===== config.mk =====
export PLATFORM = asap7
export DESIGN_NAME = digit_scan_driver
export DESIGN_NICKNAME = d
export VERILOG_FILES = /design/src/rtl/digit_scan_driver.sv
export SDC_FILE = /design/constraint.sdc
export NUM_CORES = 1
export LEC_CHECK = 0
export ABC_AREA = 0
export BUFFER_PORTS_ARGS = -buffer_cell BUFx4_ASAP7_75t_R
export CORE_UTILIZATION = 53
export CORNER = TC
export CTS_CLUSTER_SIZE = 10
export DETAILED_ROUTE_END_ITERATION = 7
export PLACE_DENSITY = 0.78
export SYNTH_ARGS = -nofsm -noshare
export SYNTH_HDL_FRONTEND = slang
export SYNTH_SLANG_ARGS = --single-unit

===== constraint.sdc =====
# times in ps, capacitances in fF
create_clock -name clock -period 300 [get_ports clock]
set_input_delay 15 -clock clock [delete_from_list [all_inputs] [get_ports clock]]
set_output_delay 15 -clock clock [all_outputs]
set_load 2 [all_outputs]

===== src/rtl/digit_scan_driver.sv =====
// rtl/digit_scan_driver.sv - multiplexed eight-digit seven-segment scan driver with frame-synchronous update
//
// Ports:
//   clock       rising-edge clock for all state
//   rst         synchronous active-high reset
//   data_in     eight hex nibbles offered by the producer, nibble k -> digit k (digit 0 rightmost)
//   dp_in       decimal-point request per digit
//   in_valid    producer offers data_in/dp_in
//   in_ready    pending buffer is empty and can take an offer
//   blank_lz    leading-zero blanking enable, sampled live
//   seg         active-low segments, seg[6:0] = g..a, seg[7] = dp
//   an          active-low one-hot digit enable
//   frame_done  one-cycle pulse after every completed eight-digit frame
`timescale 1ns/1ps

module digit_scan_driver #(
    parameter int PRESCALE = 1024
) (
    input  logic        clock,
    input  logic        rst,
    input  logic [31:0] data_in,
    input  logic [7:0]  dp_in,
    input  logic        in_valid,
    output logic        in_ready,
    input  logic        blank_lz,
    output logic [7:0]  seg,
    output logic [7:0]  an,
    output logic        frame_done
);

    localparam int CW = (PRESCALE > 1) ? $clog2(PRESCALE) : 1;
    localparam logic [CW-1:0] LAST = CW'(PRESCALE - 1);

    logic [CW-1:0] count;
    logic [2:0]    idx;
    logic [31:0]   pend_data;
    logic [7:0]    pend_dp;
    logic          full;
    logic [31:0]   act_data;
    logic [7:0]    act_dp;

    logic          tick;
    logic          boundary;
    logic          accept;
    logic [31:0]   shifted;
    logic          blank;
    logic [7:0]    seg_next;

    function automatic logic [6:0] hex_to_seg(input logic [3:0] v);
        case (v)
            4'h0:    hex_to_seg = 7'h3F;
            4'h1:    hex_to_seg = 7'h06;
            4'h2:    hex_to_seg = 7'h5B;
            4'h3:    hex_to_seg = 7'h4F;
            4'h4:    hex_to_seg = 7'h66;
            4'h5:    hex_to_seg = 7'h6D;
            4'h6:    hex_to_seg = 7'h7D;
            4'h7:    hex_to_seg = 7'h07;
            4'h8:    hex_to_seg = 7'h7F;
            4'h9:    hex_to_seg = 7'h6F;
            4'hA:    hex_to_seg = 7'h77;
            4'hB:    hex_to_seg = 7'h7C;
            4'hC:    hex_to_seg = 7'h39;
            4'hD:    hex_to_seg = 7'h5E;
            4'hE:    hex_to_seg = 7'h79;
            default: hex_to_seg = 7'h71;
        endcase
    endfunction

    assign tick     = (count == LAST);
    assign boundary = tick && (idx == 3'd7);
    assign in_ready = ~full;
    assign accept   = in_valid && ~full;

    // Nibbles idx..7 shifted down: a zero result means this digit is a leading zero.
    assign shifted  = act_data >> {idx, 2'b00};
    assign blank    = blank_lz && (idx != 3'd0) && (shifted == 32'd0);
    assign seg_next = blank ? 8'hFF : {~act_dp[idx], ~hex_to_seg(shifted[3:0])};

    always_ff @(posedge clock) begin
        if (rst) begin
            count      <= '0;
            idx        <= 3'd0;
            pend_data  <= 32'd0;
            pend_dp    <= 8'd0;
            full       <= 1'b0;
            act_data   <= 32'd0;
            act_dp     <= 8'd0;
            an         <= 8'hFF;
            seg        <= 8'hFF;
            frame_done <= 1'b0;
        end else begin
            count      <= tick ? '0 : count + 1'b1;
            if (tick) begin
                idx <= idx + 3'd1;
            end
            // A full buffer drains at the boundary; an empty one may fill in the
            // same cycle but then waits for the following boundary.
            if (boundary && full) begin
                act_data <= pend_data;
                act_dp   <= pend_dp;
                full     <= 1'b0;
            end else if (accept) begin
                pend_data <= data_in;
                pend_dp   <= dp_in;
                full      <= 1'b1;
            end
            an         <= ~(8'd1 << idx);
            seg        <= seg_next;
            frame_done <= boundary;
        end
    end

endmodule


## After elaboration in Yosys (flattened, before gate mapping)

Memory sizes are Yosys's and may differ from the RTL's.
Index checks and enable logic that the tools add are counted.

| storage, ports and cells | value |
|---|---|
| memories | 1 |
| word-level logic and storage cells | 36 |
| bits in read-only memories | 112 |
| register bits | 111 |
| output and inout port bits | 18 |

Memory list:

| name | depth | bits a word | rd ports | clocked after Yosys merged registers in | write ports | line | text |
|---|---|---|---|---|---|---|---|
| (no name shown) | 16 | 7 | 1 | 0 | 0 | 50 | `case (v)` |

| operators by class | value |
|---|---|
| reductions and logical operators | 11 |
| bitwise logic cells | 5 |
| order comparisons | 1 |
| multiplexer cells | 2 |
| equality and inequality tests | 2 |
| add/sub/neg operators | 2 |
| shift-type cells | 2 |

Operators by type and width:

| kind | number |
|---|---|
| 32-bit logical NOT | 1 |
| 32-bit by 5-bit right shift with 32-bit output | 1 |
| 10-bit by 1-bit adder with 10-bit output (second input constant) | 1 |
| 10-bit == test (second input constant) | 1 |
| 8-bit inverter | 1 |
| 1-bit by 3-bit left shift with 8-bit output (first input constant) | 1 |
| 7-bit inverter | 1 |
| 2-bit OR reduction | 3 |
| 1-bit logical AND | 5 |
| 3-bit by 4-bit < comparator with 1-bit output (second input constant) | 1 |
| 3-bit by 1-bit adder with 3-bit output (second input constant) | 1 |
| 1-bit binary-select mux with 3-bit select | 1 |
| 3-bit == test (second input constant) | 1 |
| 1-bit inverter | 3 |
| 3-bit nonzero test | 1 |
| 2-bit AND reduction | 1 |
| 1-bit 2-to-1 mux | 1 |

## Depth between registers and ports, before layout

Gate-level depths: netlist of the first run.

| depth | value |
|---|---|
| word-level depth | 5 |
| depth in mapped cells | 9 |
| mapped depth without buffers | 6 |

## Least setup slack after synthesis of the first run

OpenSTA, ideal clock, no wires.

| timing path | value |
|---|---|
| kind | reg2reg |
| from | reg count[0] |
| to | reg act_data[4] |
| period minus slack after synthesis | 339.1 ps |
| data arrival time | 319.0 ps |
| setup slack | -39.1 ps |
| stages on the path, launching flop included | 9 |
| cells stage by stage | DFFHQNx1 -> OR5x1 -> OR3x1 -> OR3x2 -> OR2x2 -> BUFx6f -> BUFx12f -> NAND2x1 -> OA211x2 |

| between the ends | value |
|---|---|
| longest elaborated chain between the ends | 3 |

Ends and longest elaborated chain:

| item | line | text |
|---|---|---|
| from (decl) | 34 | `logic [CW-1:0] count;` |
| from (signal assigned) | 93 | `count <= tick ? '0 : count + 1'b1;` |
| 10-bit == test | 70 | `assign tick = (count == LAST);` |
| 1-bit logical AND | 71 | `assign boundary = tick && (idx == 3'd7);` |
| 1-bit logical AND | 99 | `if (boundary && full) begin` |
| to (signal assigned) | 100 | `act_data <= pend_data;` |
| to (decl) | 39 | `logic [31:0] act_data;` |

Every way passes these cells.
A chain may end at the register's enable or synchronous reset.

## Worst setup path in the final report of the first run

| timing path | value |
|---|---|
| from | reg count[4] |
| to | reg act_dp[2] |

| between the ends | value |
|---|---|
| longest elaborated chain between the ends | 3 |

Ends and longest elaborated chain:

| item | line | text |
|---|---|---|
| 10-bit == test | 70 |  |
| 1-bit logical AND | 71 |  |
| 1-bit logical AND | 99 |  |
| to (signal assigned) | 101 | `act_dp <= pend_dp;` |
| to (decl) | 40 | `logic [7:0] act_dp;` |

Every way passes these cells.

==> metrics.txt, run 1 <==
Setup TNS Final -349 ps; Via density 6.62; Clock Power Share 29.1%; worst-path fanout max 7; required time worst endpoint 363 ps; Setup violations, final 43; clk sinks 111; Setup Skew 4.85 ps; CTS buffer count 9; CTS tree built; Synth top cells by count DFFHQNx1, NAND2x1, OA211x2; area of the die 190 sq um; core area 137 sq um; clk slew on worst S/H paths 31 ps; Int Pwr 0.000589 W; fraction of layout cells with a size suffix above 1 49.6%; Sw Pwr 0.000185 W; Slew Limit Fails 0; crit path kind register to register; HPWL after detailed placement 881 microns; Seq/Total Area, Yosys 43.9%; synth warn 1; top post-synthesis cells by area DFFHQNx1, OA211x2, NAND2x1; HP Class primary input to register; Fmax 3.20 GHz; FFs w/ async S/R, synth 0%; maximum VDD drop 3420 uV; Synth area leader DFFHQNx1; number of remaining DRC errors 0; Starting Density 54.0%; GRT overflow 0; unrepaired setup endpoints after global routing yes; synthesis-to-layout area growth 25.4%; total power 0.000773 W; Die Span Y 13.8 microns; WL M3 660 microns; switch share 23.9%; Initial DRC Count 148; final worst-path setup slack -12.2 ps; worst hold margin 7.26 ps; wire length per cell 1.63 microns; vias in the first global route 5,090; via count 5,337; largest net degree at the start of global routing 81; MaxCap Viol Count 0; Mapped Cells 551; Comb pwr share 11.1%; Die W 13.8 microns; CTS HTree Levels 3; top-area cell type share of the netlist area 43.9%; Netlist Area Pre-Place 73.8 sq um; Leak 96.7 nW; Startpoint Class register; Placer Congestion 0.534; Row Count 43; I/O Pins 62; Seq pwr share 59.8%; Final min period 312 ps; worst slew pin tran 168 ps; DRT Pass-1 Iters 4; Worst-Skew Late Latency 67 ps; Cell variety after synth 35; residual antenna-violating net count after detailed routing 0; M2 Wirelength 529 microns; Final period util 104%; Tot GR Track Use 8.51%; Worst Setup End Kind register; CP arrival 376 ps; antenna cell count 0; CTS root buffer BUFx4; worst-case clock buffer depth 2; first-pass GRT wire length 2.18 mm; Yosys reg bits 111; most frequent cell after synthesis DFFHQNx1; ys flop type DFFHQNx1; Net Count, Synth 595; PD cells 8360 mW/mm^2; Avg Cell Area, Syn 0.134 sq um; port bufs 61; Hold Fails Final Rpt 0; final net count 760; routed wl M4 92 microns; Rel. slew slack 47.4%; status complete, but fails checks; Setup WS pre-CTS -13.8 ps; failing checks setup timing; final WL 1.32 mm
==> metrics by stage <==
stage               instances  area, sq um  utilization [%]
floorplan                 551         74.1                -
global placement          698         83.3             60.9
detailed placement        698         83.3             60.9
CTS                       798         91.2             66.7
global route              806         92.5             67.7
finish                    806         92.5             67.7
==> cell usage in the layout (no fill, tap or decap), types with 4 or more instances in the layout <==
| master | synthesis | layout |
|---|---|---|
| BUFx3 | 4 | 30 |
| AO221x1 | 6 | 6 |
| AND3x1 | 9 | 9 |
| INVx1 | 66 | 63 |
| AO211x2 | 4 | 4 |
| BUFx4 | 0 | 70 |
| DFFHQNx1 | 111 | 110 |
| AND2x2 | 32 | 27 |
| AO22x1 | 4 | 4 |
| AND4x1 | 11 | 11 |
| BUFx6f | 2 | 11 |
| BUFx4f | 0 | 5 |
| AOI22x1 | 12 | 12 |
| AO21x1 | 26 | 23 |
| OA21x2 | 5 | 5 |
| OR3x1 | 13 | 13 |
| OA211x2 | 86 | 86 |
| BUFx2 | 28 | 84 |
| AND2x4 | 0 | 5 |
| OR2x2 | 6 | 6 |
| AND5x1 | 5 | 5 |
| NAND2x1 | 96 | 94 |
==> flip-flops by register name, summed over array words and instances, names as in the netlist <==
register    flops
act_data       32
act_dp          8
an              8
count          10
frame_done      1
full            1
idx             3
pend_data      32
pend_dp         8
seg             8
==> cell type report <==
cell class / count / area [sq um]
clock inverters: 3 / 0.321
well taps: 86 / 2.51
flip-flops and latches: 111 / 32.4
inverters: 66 / 2.96
multi-input cells: 339 / 36.0
clock buffers: 12 / 1.31
fillers: 624 / 44.2
repair buffers: 189 / 17.0
==> worst max-delay path: stages (launching register included) <==
cell and delay [ps]:
DFFHQNx1 58, OR5x1 54, OR3x1 35, OR3x2 42, BUFx6f 22, NOR2x2 23
BUFx6f 28, NAND2x1 9, OA211x2 34
==> metal layers <==
layer / vias up / track usage (%) / part of all wire, %
M5: 0 / 2.66 / 2.6
M4: 34 / 2.55 / 7.0
M7: - / 0 / 0
M3: 227 / 17.3 / 50
M6: 0 / 0 / 0
M1: 2242 / - / -
M2: 2834 / 19.0 / 40
==> power by group through the flow <==
stage | registers, W | logic (W) | clock network [W]
after CTS | 0.000462 | 0.0000848 | 0.000227
final | 0.000462 | 0.0000859 | 0.000225
after floorplan | 0.000480 | 0.0000449 | 0
after global placement | 0.000481 | 0.0000654 | 0
after global routing | 0.000463 | 0.0000899 | 0.000240
after detailed placement | 0.000481 | 0.0000663 | 0
==> what timing repair did <==
item	4_1_cts	5_1_grt
setup buffers	1	4
gates resized for setup	4	20
pin swaps	2	19
setup endpoints to repair	50	50
gates cloned	1	4
hold buffers	83	0
hold endpoints to repair	52	0
==> cell families (layout without fill, tap and decap cells) <==
family | after synthesis | after routing | synth area share, %
XOR/XNOR | 4 | 4 | 0.870
AO/OA/AOI/OAI | 154 | 154 | 25.2
AND/OR/NAND/NOR | 180 | 180 | 21.9
adder cells (fa/ha/maj) | 1 | 1 | 0.178
flip-flops | 111 | 111 | 43.9
buffers and inverters | 101 | 270 | 7.91
==> path summary, 6_finish.rpt <==
kind	slack (ps)	cells after the start	startpoint	end
setup / recovery	-12	8	count[4]	act_dp[2]
hold / removal	7	3	rst	an[5]
setup reg to reg	-12	8	count[4]	act_dp[2]
hold reg to reg	66	2	count[6]	count[6]
(Power assumes the default switching activity.)
==> run 2, diff against run 1 <==
Settings changed: CORE_ASPECT_RATIO set to 1.5, REMOVE_ABC_BUFFERS set to 1.
==> metrics.txt, run 2 (synthesized netlist as in run 1, its figures left out) <==
status complete, but fails checks; failing checks setup timing; CP arrival 376 ps; clk sinks 111; CTS tree built; Final min period 312 ps; required time worst endpoint 364 ps; HPWL after detailed placement 929 microns; area of the die 191 sq um; first-pass GRT wire length 2.27 mm; Largest regs act_data (32), pend_data (32), count (10); Via density 6.45; final worst-path setup slack -12.0 ps; Worst Setup End Kind register; worst-case clock buffer depth 2; maximum VDD drop 3180 uV; DRT Pass-1 Iters 4; worst slew pin tran 111 ps; Setup Skew 5.25 ps; Setup violations, final 41; Fmax 3.21 GHz; Leak 99.7 nW; Post-DP Area 84.3 sq um; Rel. slew slack 65.2%; core area 137 sq um; HP Class primary input to register; Startpoint Class register; Placer Congestion 0.570; clk slew on worst S/H paths 30 ps; leading cell type in the layout, fill and taps excluded DFFHQNx1; CTS buffer count 9; Final period util 104%; MaxCap Viol Count 0; largest net degree at the start of global routing 72; Worst-Skew Late Latency 68 ps; CTS root buffer BUFx4; vias in the first global route 5,327; Layout Utilization 69.2%; Tot GR Track Use 8.83%; most frequent cells in the layout DFFHQNx1, NAND2x1, OA211x2; number of remaining DRC errors 0; PD cells 8650 mW/mm^2; crit path kind register to register; Starting Density 53.9%; wire length per cell 1.62 microns; Die Span Y 16.5 microns; final WL 1.36 mm; antenna cell count 0; Setup WS pre-CTS -15.2 ps; worst-path fanout max 7; synthesis-to-layout area growth 28.3%; residual antenna-violating net count after detailed routing 0; port bufs 61; Die W 11.6 microns; via count 5,387; Slew Limit Fails 0; final net count 768; Post-Layout Inst Area 94.6 sq um; worst hold margin 6.74 ps; Row Count 53; fraction of layout cells with a size suffix above 1 49.9%; GRT overflow 0; Hold Fails Final Rpt 0; CTS HTree Levels 3; I/O Pins 62; unrepaired setup endpoints after global routing yes; Initial DRC Count 110
[run 2: cell types whose count changed in the layout (fill, tap and decap cells not counted), moves of 2 or more]
cell    previous run  this run
BUFx10             1         3
BUFx3             30        35
BUFx4f             5         0
BUFx6f            11        16
[run 2: worst max-delay path, stage by stage, from the launching register on]
cell	delay, ps
DFFHQNx2	80
BUFx6f	30
AND2x2	21
AO21x1	24
AOI22x1	30
BUFx3	28
AOI22x1	11
AO33x2	43
AO222x2	40
[run 2: layout make-up]
type	instances	area [sq um]
multi-input combinational	339	36.0
clock inverter	4	0.569
sequential	111	32.4
inverter	66	2.92
fill	711	42.1
tap	106	3.09
clock buffer	12	1.76
timing repair buffer	197	17.9
[run 2: what timing repair did]
| action | 4_1_cts | 5_1_grt |
|---|---|---|
| pin swaps | 16 | 30 |
| endpoints found under the setup margin | 42 | 52 |
| gates cloned | 2 | 2 |
| gates resized for setup | 5 | 17 |
| hold buffers | 82 | 1 |
| endpoints found under the hold margin | 51 | 1 |
| setup buffers | 3 | 8 |
[run 2: worst paths after layout]
path | end | startpoint | slack, ps | cells past startpoint
max | seg[3] | idx[0] | -12 | 8
min | an[5] | rst | 7 | 3
max reg2reg | seg[3] | idx[0] | -12 | 8
min reg2reg | count[6] | count[6] | 66 | 2
[run 2: per-stage QoR]
step | setup TNS, ps | total power [W] | instances
floorplan | -9021 | 0.000526 | 516
global placement | -438 | 0.000548 | 722
detailed placement | -518 | 0.000549 | 722
CTS | -627 | 0.000820 | 825
global route | -745 | 0.000838 | 835
finish | -382 | 0.000818 | 835
[run 2: layer usage]
metal | track usage [%] | up-vias | routed length [microns]
M1 | - | 2259 | -
M2 | 17.1 | 2881 | 484
M3 | 20.6 | 207 | 758
M4 | 2.03 | 40 | 69
M5 | 2.83 | 0 | 44
M6 | 0 | 0 | 0
M7 | 0 | - | 0
[run 2: report_power, final]
| part | switching (W) | internal (W) | total [W] |
|---|---|---|---|
| registers | 0.0000112 | 0.000451 | 0.000462 |
| clock network | 0.000146 | 0.000123 | 0.000269 |
| logic | 0.0000330 | 0.0000541 | 0.0000872 |
| total | 0.000191 | 0.000628 | 0.000818 |
==> run 3, diff against run 2 <==
Settings changed: CAP_MARGIN set to 20, GPL_TIMING_DRIVEN set to 0, PLACE_DENSITY 0.78 to 0.75.
Clock period 300 ps to 320 ps, I/O delays scaled along.
==> metrics.txt, run 3 (synthesized netlist as in run 1, its figures left out) <==
status complete, but fails checks; failing checks setup timing; Reg2Reg Launch Point idx[1]; Setup TNS Final -11.2 ps; CTS buffer count 9; number of remaining DRC errors 0; worst hold margin 5.70 ps; Worst path slowest cell DFFHQNx2; Fmax 3.07 GHz; Setup Skew 7.52 ps; Setup WS pre-CTS -145 ps; Final period util 102%; vias in the first global route 5,208; first-pass GRT wire length 2.21 mm; HP Class primary input to register; port bufs 61; Via density 6.59; antenna cell count 0; fraction of layout cells with a size suffix above 1 48.2%; Tot GR Track Use 8.73%; MaxCap Viol Count 0; wire length per cell 1.69 microns; CTS tree built; crit path kind register to register; DRT Pass-1 Iters 6; worst-case clock buffer depth 2; final WL 1.37 mm; Startpoint Class register; largest net degree at the start of global routing 53; core area 137 sq um; Worst-Skew Late Latency 69 ps; Multi-input gate area 36.6 sq um; CTS root buffer BUFx4; required time worst endpoint 384 ps; PD cells 8210 mW/mm^2; Rel. slew slack 61.7%; Placer Congestion 0.565; worst slew pin tran 123 ps; Starting Density 53.9%; GRT overflow 0; Setup violations, final 3; Reg2Reg Depth 7; Worst setup startpoint idx[1]; Initial DRC Count 179; synthesis-to-layout area growth 25.9%; Layout Utilization 67.9%; leading cell type in the layout, fill and taps excluded DFFHQNx1; Hold Fails Final Rpt 0; maximum VDD drop 4000 uV; Final min period 325 ps; final net count 750; FF+latch area 32.4 sq um; CTS HTree Levels 3; clk slew on worst S/H paths 34 ps; setup slack, reg-to-reg -5 ps; r2r endpoint seg[3]; clk sinks 111; Slew Limit Fails 0; Leak 94.0 nW; M2 Wirelength 477 microns; total power 0.000763 W; routed wl M4 78 microns; Max Used Layer M5; most frequent cells in the layout DFFHQNx1, NAND2x1, OA211x2; unrepaired setup endpoints after global routing yes; Filler Cells Inserted 728; CP arrival 390 ps; Die W 11.6 microns; Crit path largest cell delay 80 ps; WL M3 768 microns; via count 5,368; residual antenna-violating net count after detailed routing 0; I/O Pins 62; area of the die 191 sq um; Row Count 53; CP endpoint seg[3]; worst-path fanout max 8; Largest regs act_data (32), pend_data (32), count (10); HPWL after detailed placement 865 microns; Worst Setup End Kind register; CP Cell Sequence BUFx6f, AND2x2, AO21x1, AOI22x1, AOI221x1, AO31x2, AO222x2; Die Span Y 16.5 microns; final worst-path setup slack -5.46 ps
-- run 3: worst min path at each step --
stage,start,depth (start not counted),to,slack (ps)
after floorplan,rst,1,an[0],30
after global placement,data_in[12],2,pend_data[12],59
after detailed placement,data_in[18],2,pend_data[18],59
after CTS,dp_in[0],3,pend_dp[0],0.02
after global routing,rst,3,an[5],2
final,rst,3,an[5],6
-- run 3: cell type report --
cell class,instances,share of cell area [%]
sequential,111,34.9
clock inverter,1,0.110
tap,106,3.33
timing repair buffer,172,17.0
multi-input combinational,346,39.4
clock buffer,12,2.01
inverter,66,3.17
-- run 3: routing by layer --
| layer | track usage (%) | up-vias |
|---|---|---|
| M6 | 0 | 0 |
| M2 | 16.3 | 2863 |
| M5 | 3.07 | 0 |
| M4 | 1.63 | 49 |
| M7 | 0 | - |
| M3 | 20.9 | 228 |
| M1 | - | 2228 |
-- run 3: power breakdown --
group / switching [W] / total (W) / leakage, nW / internal (W)
logic: 0.0000307 / 0.0000846 / 66.5 / 0.0000538
clock network: 0.000127 / 0.000245 / 2.70 / 0.000118
registers: 0.0000103 / 0.000433 / 24.8 / 0.000423
-- run 3: critical path, delay by kind of cell (launching register included) --
| family | cells | cell delay (ps) |
|---|---|---|
| compound gates | 5 | 189 |
| buf+inv | 1 | 29 |
| flops | 1 | 80 |
| simple gates | 1 | 21 |
-- run 3: repair_timing --
item | in CTS | in global routing
hold buffers | 60 | 23
pin swaps | 6 | 9
hold endpoints to repair | 51 | 23
cloned | 5 | 2
endpoints found under the setup margin | 51 | 34
setup buffers | 16 | 6
resized for setup | 12 | 4
-- run 3: metrics by stage --
step           cell area (sq um)  instances
6_report                    92.9        814
5_1_grt                     92.9        814
4_1_cts                     90.2        783
3_5_place_dp                81.4        689
3_3_place_gp                80.1        683
2_1_floorplan               70.8        516
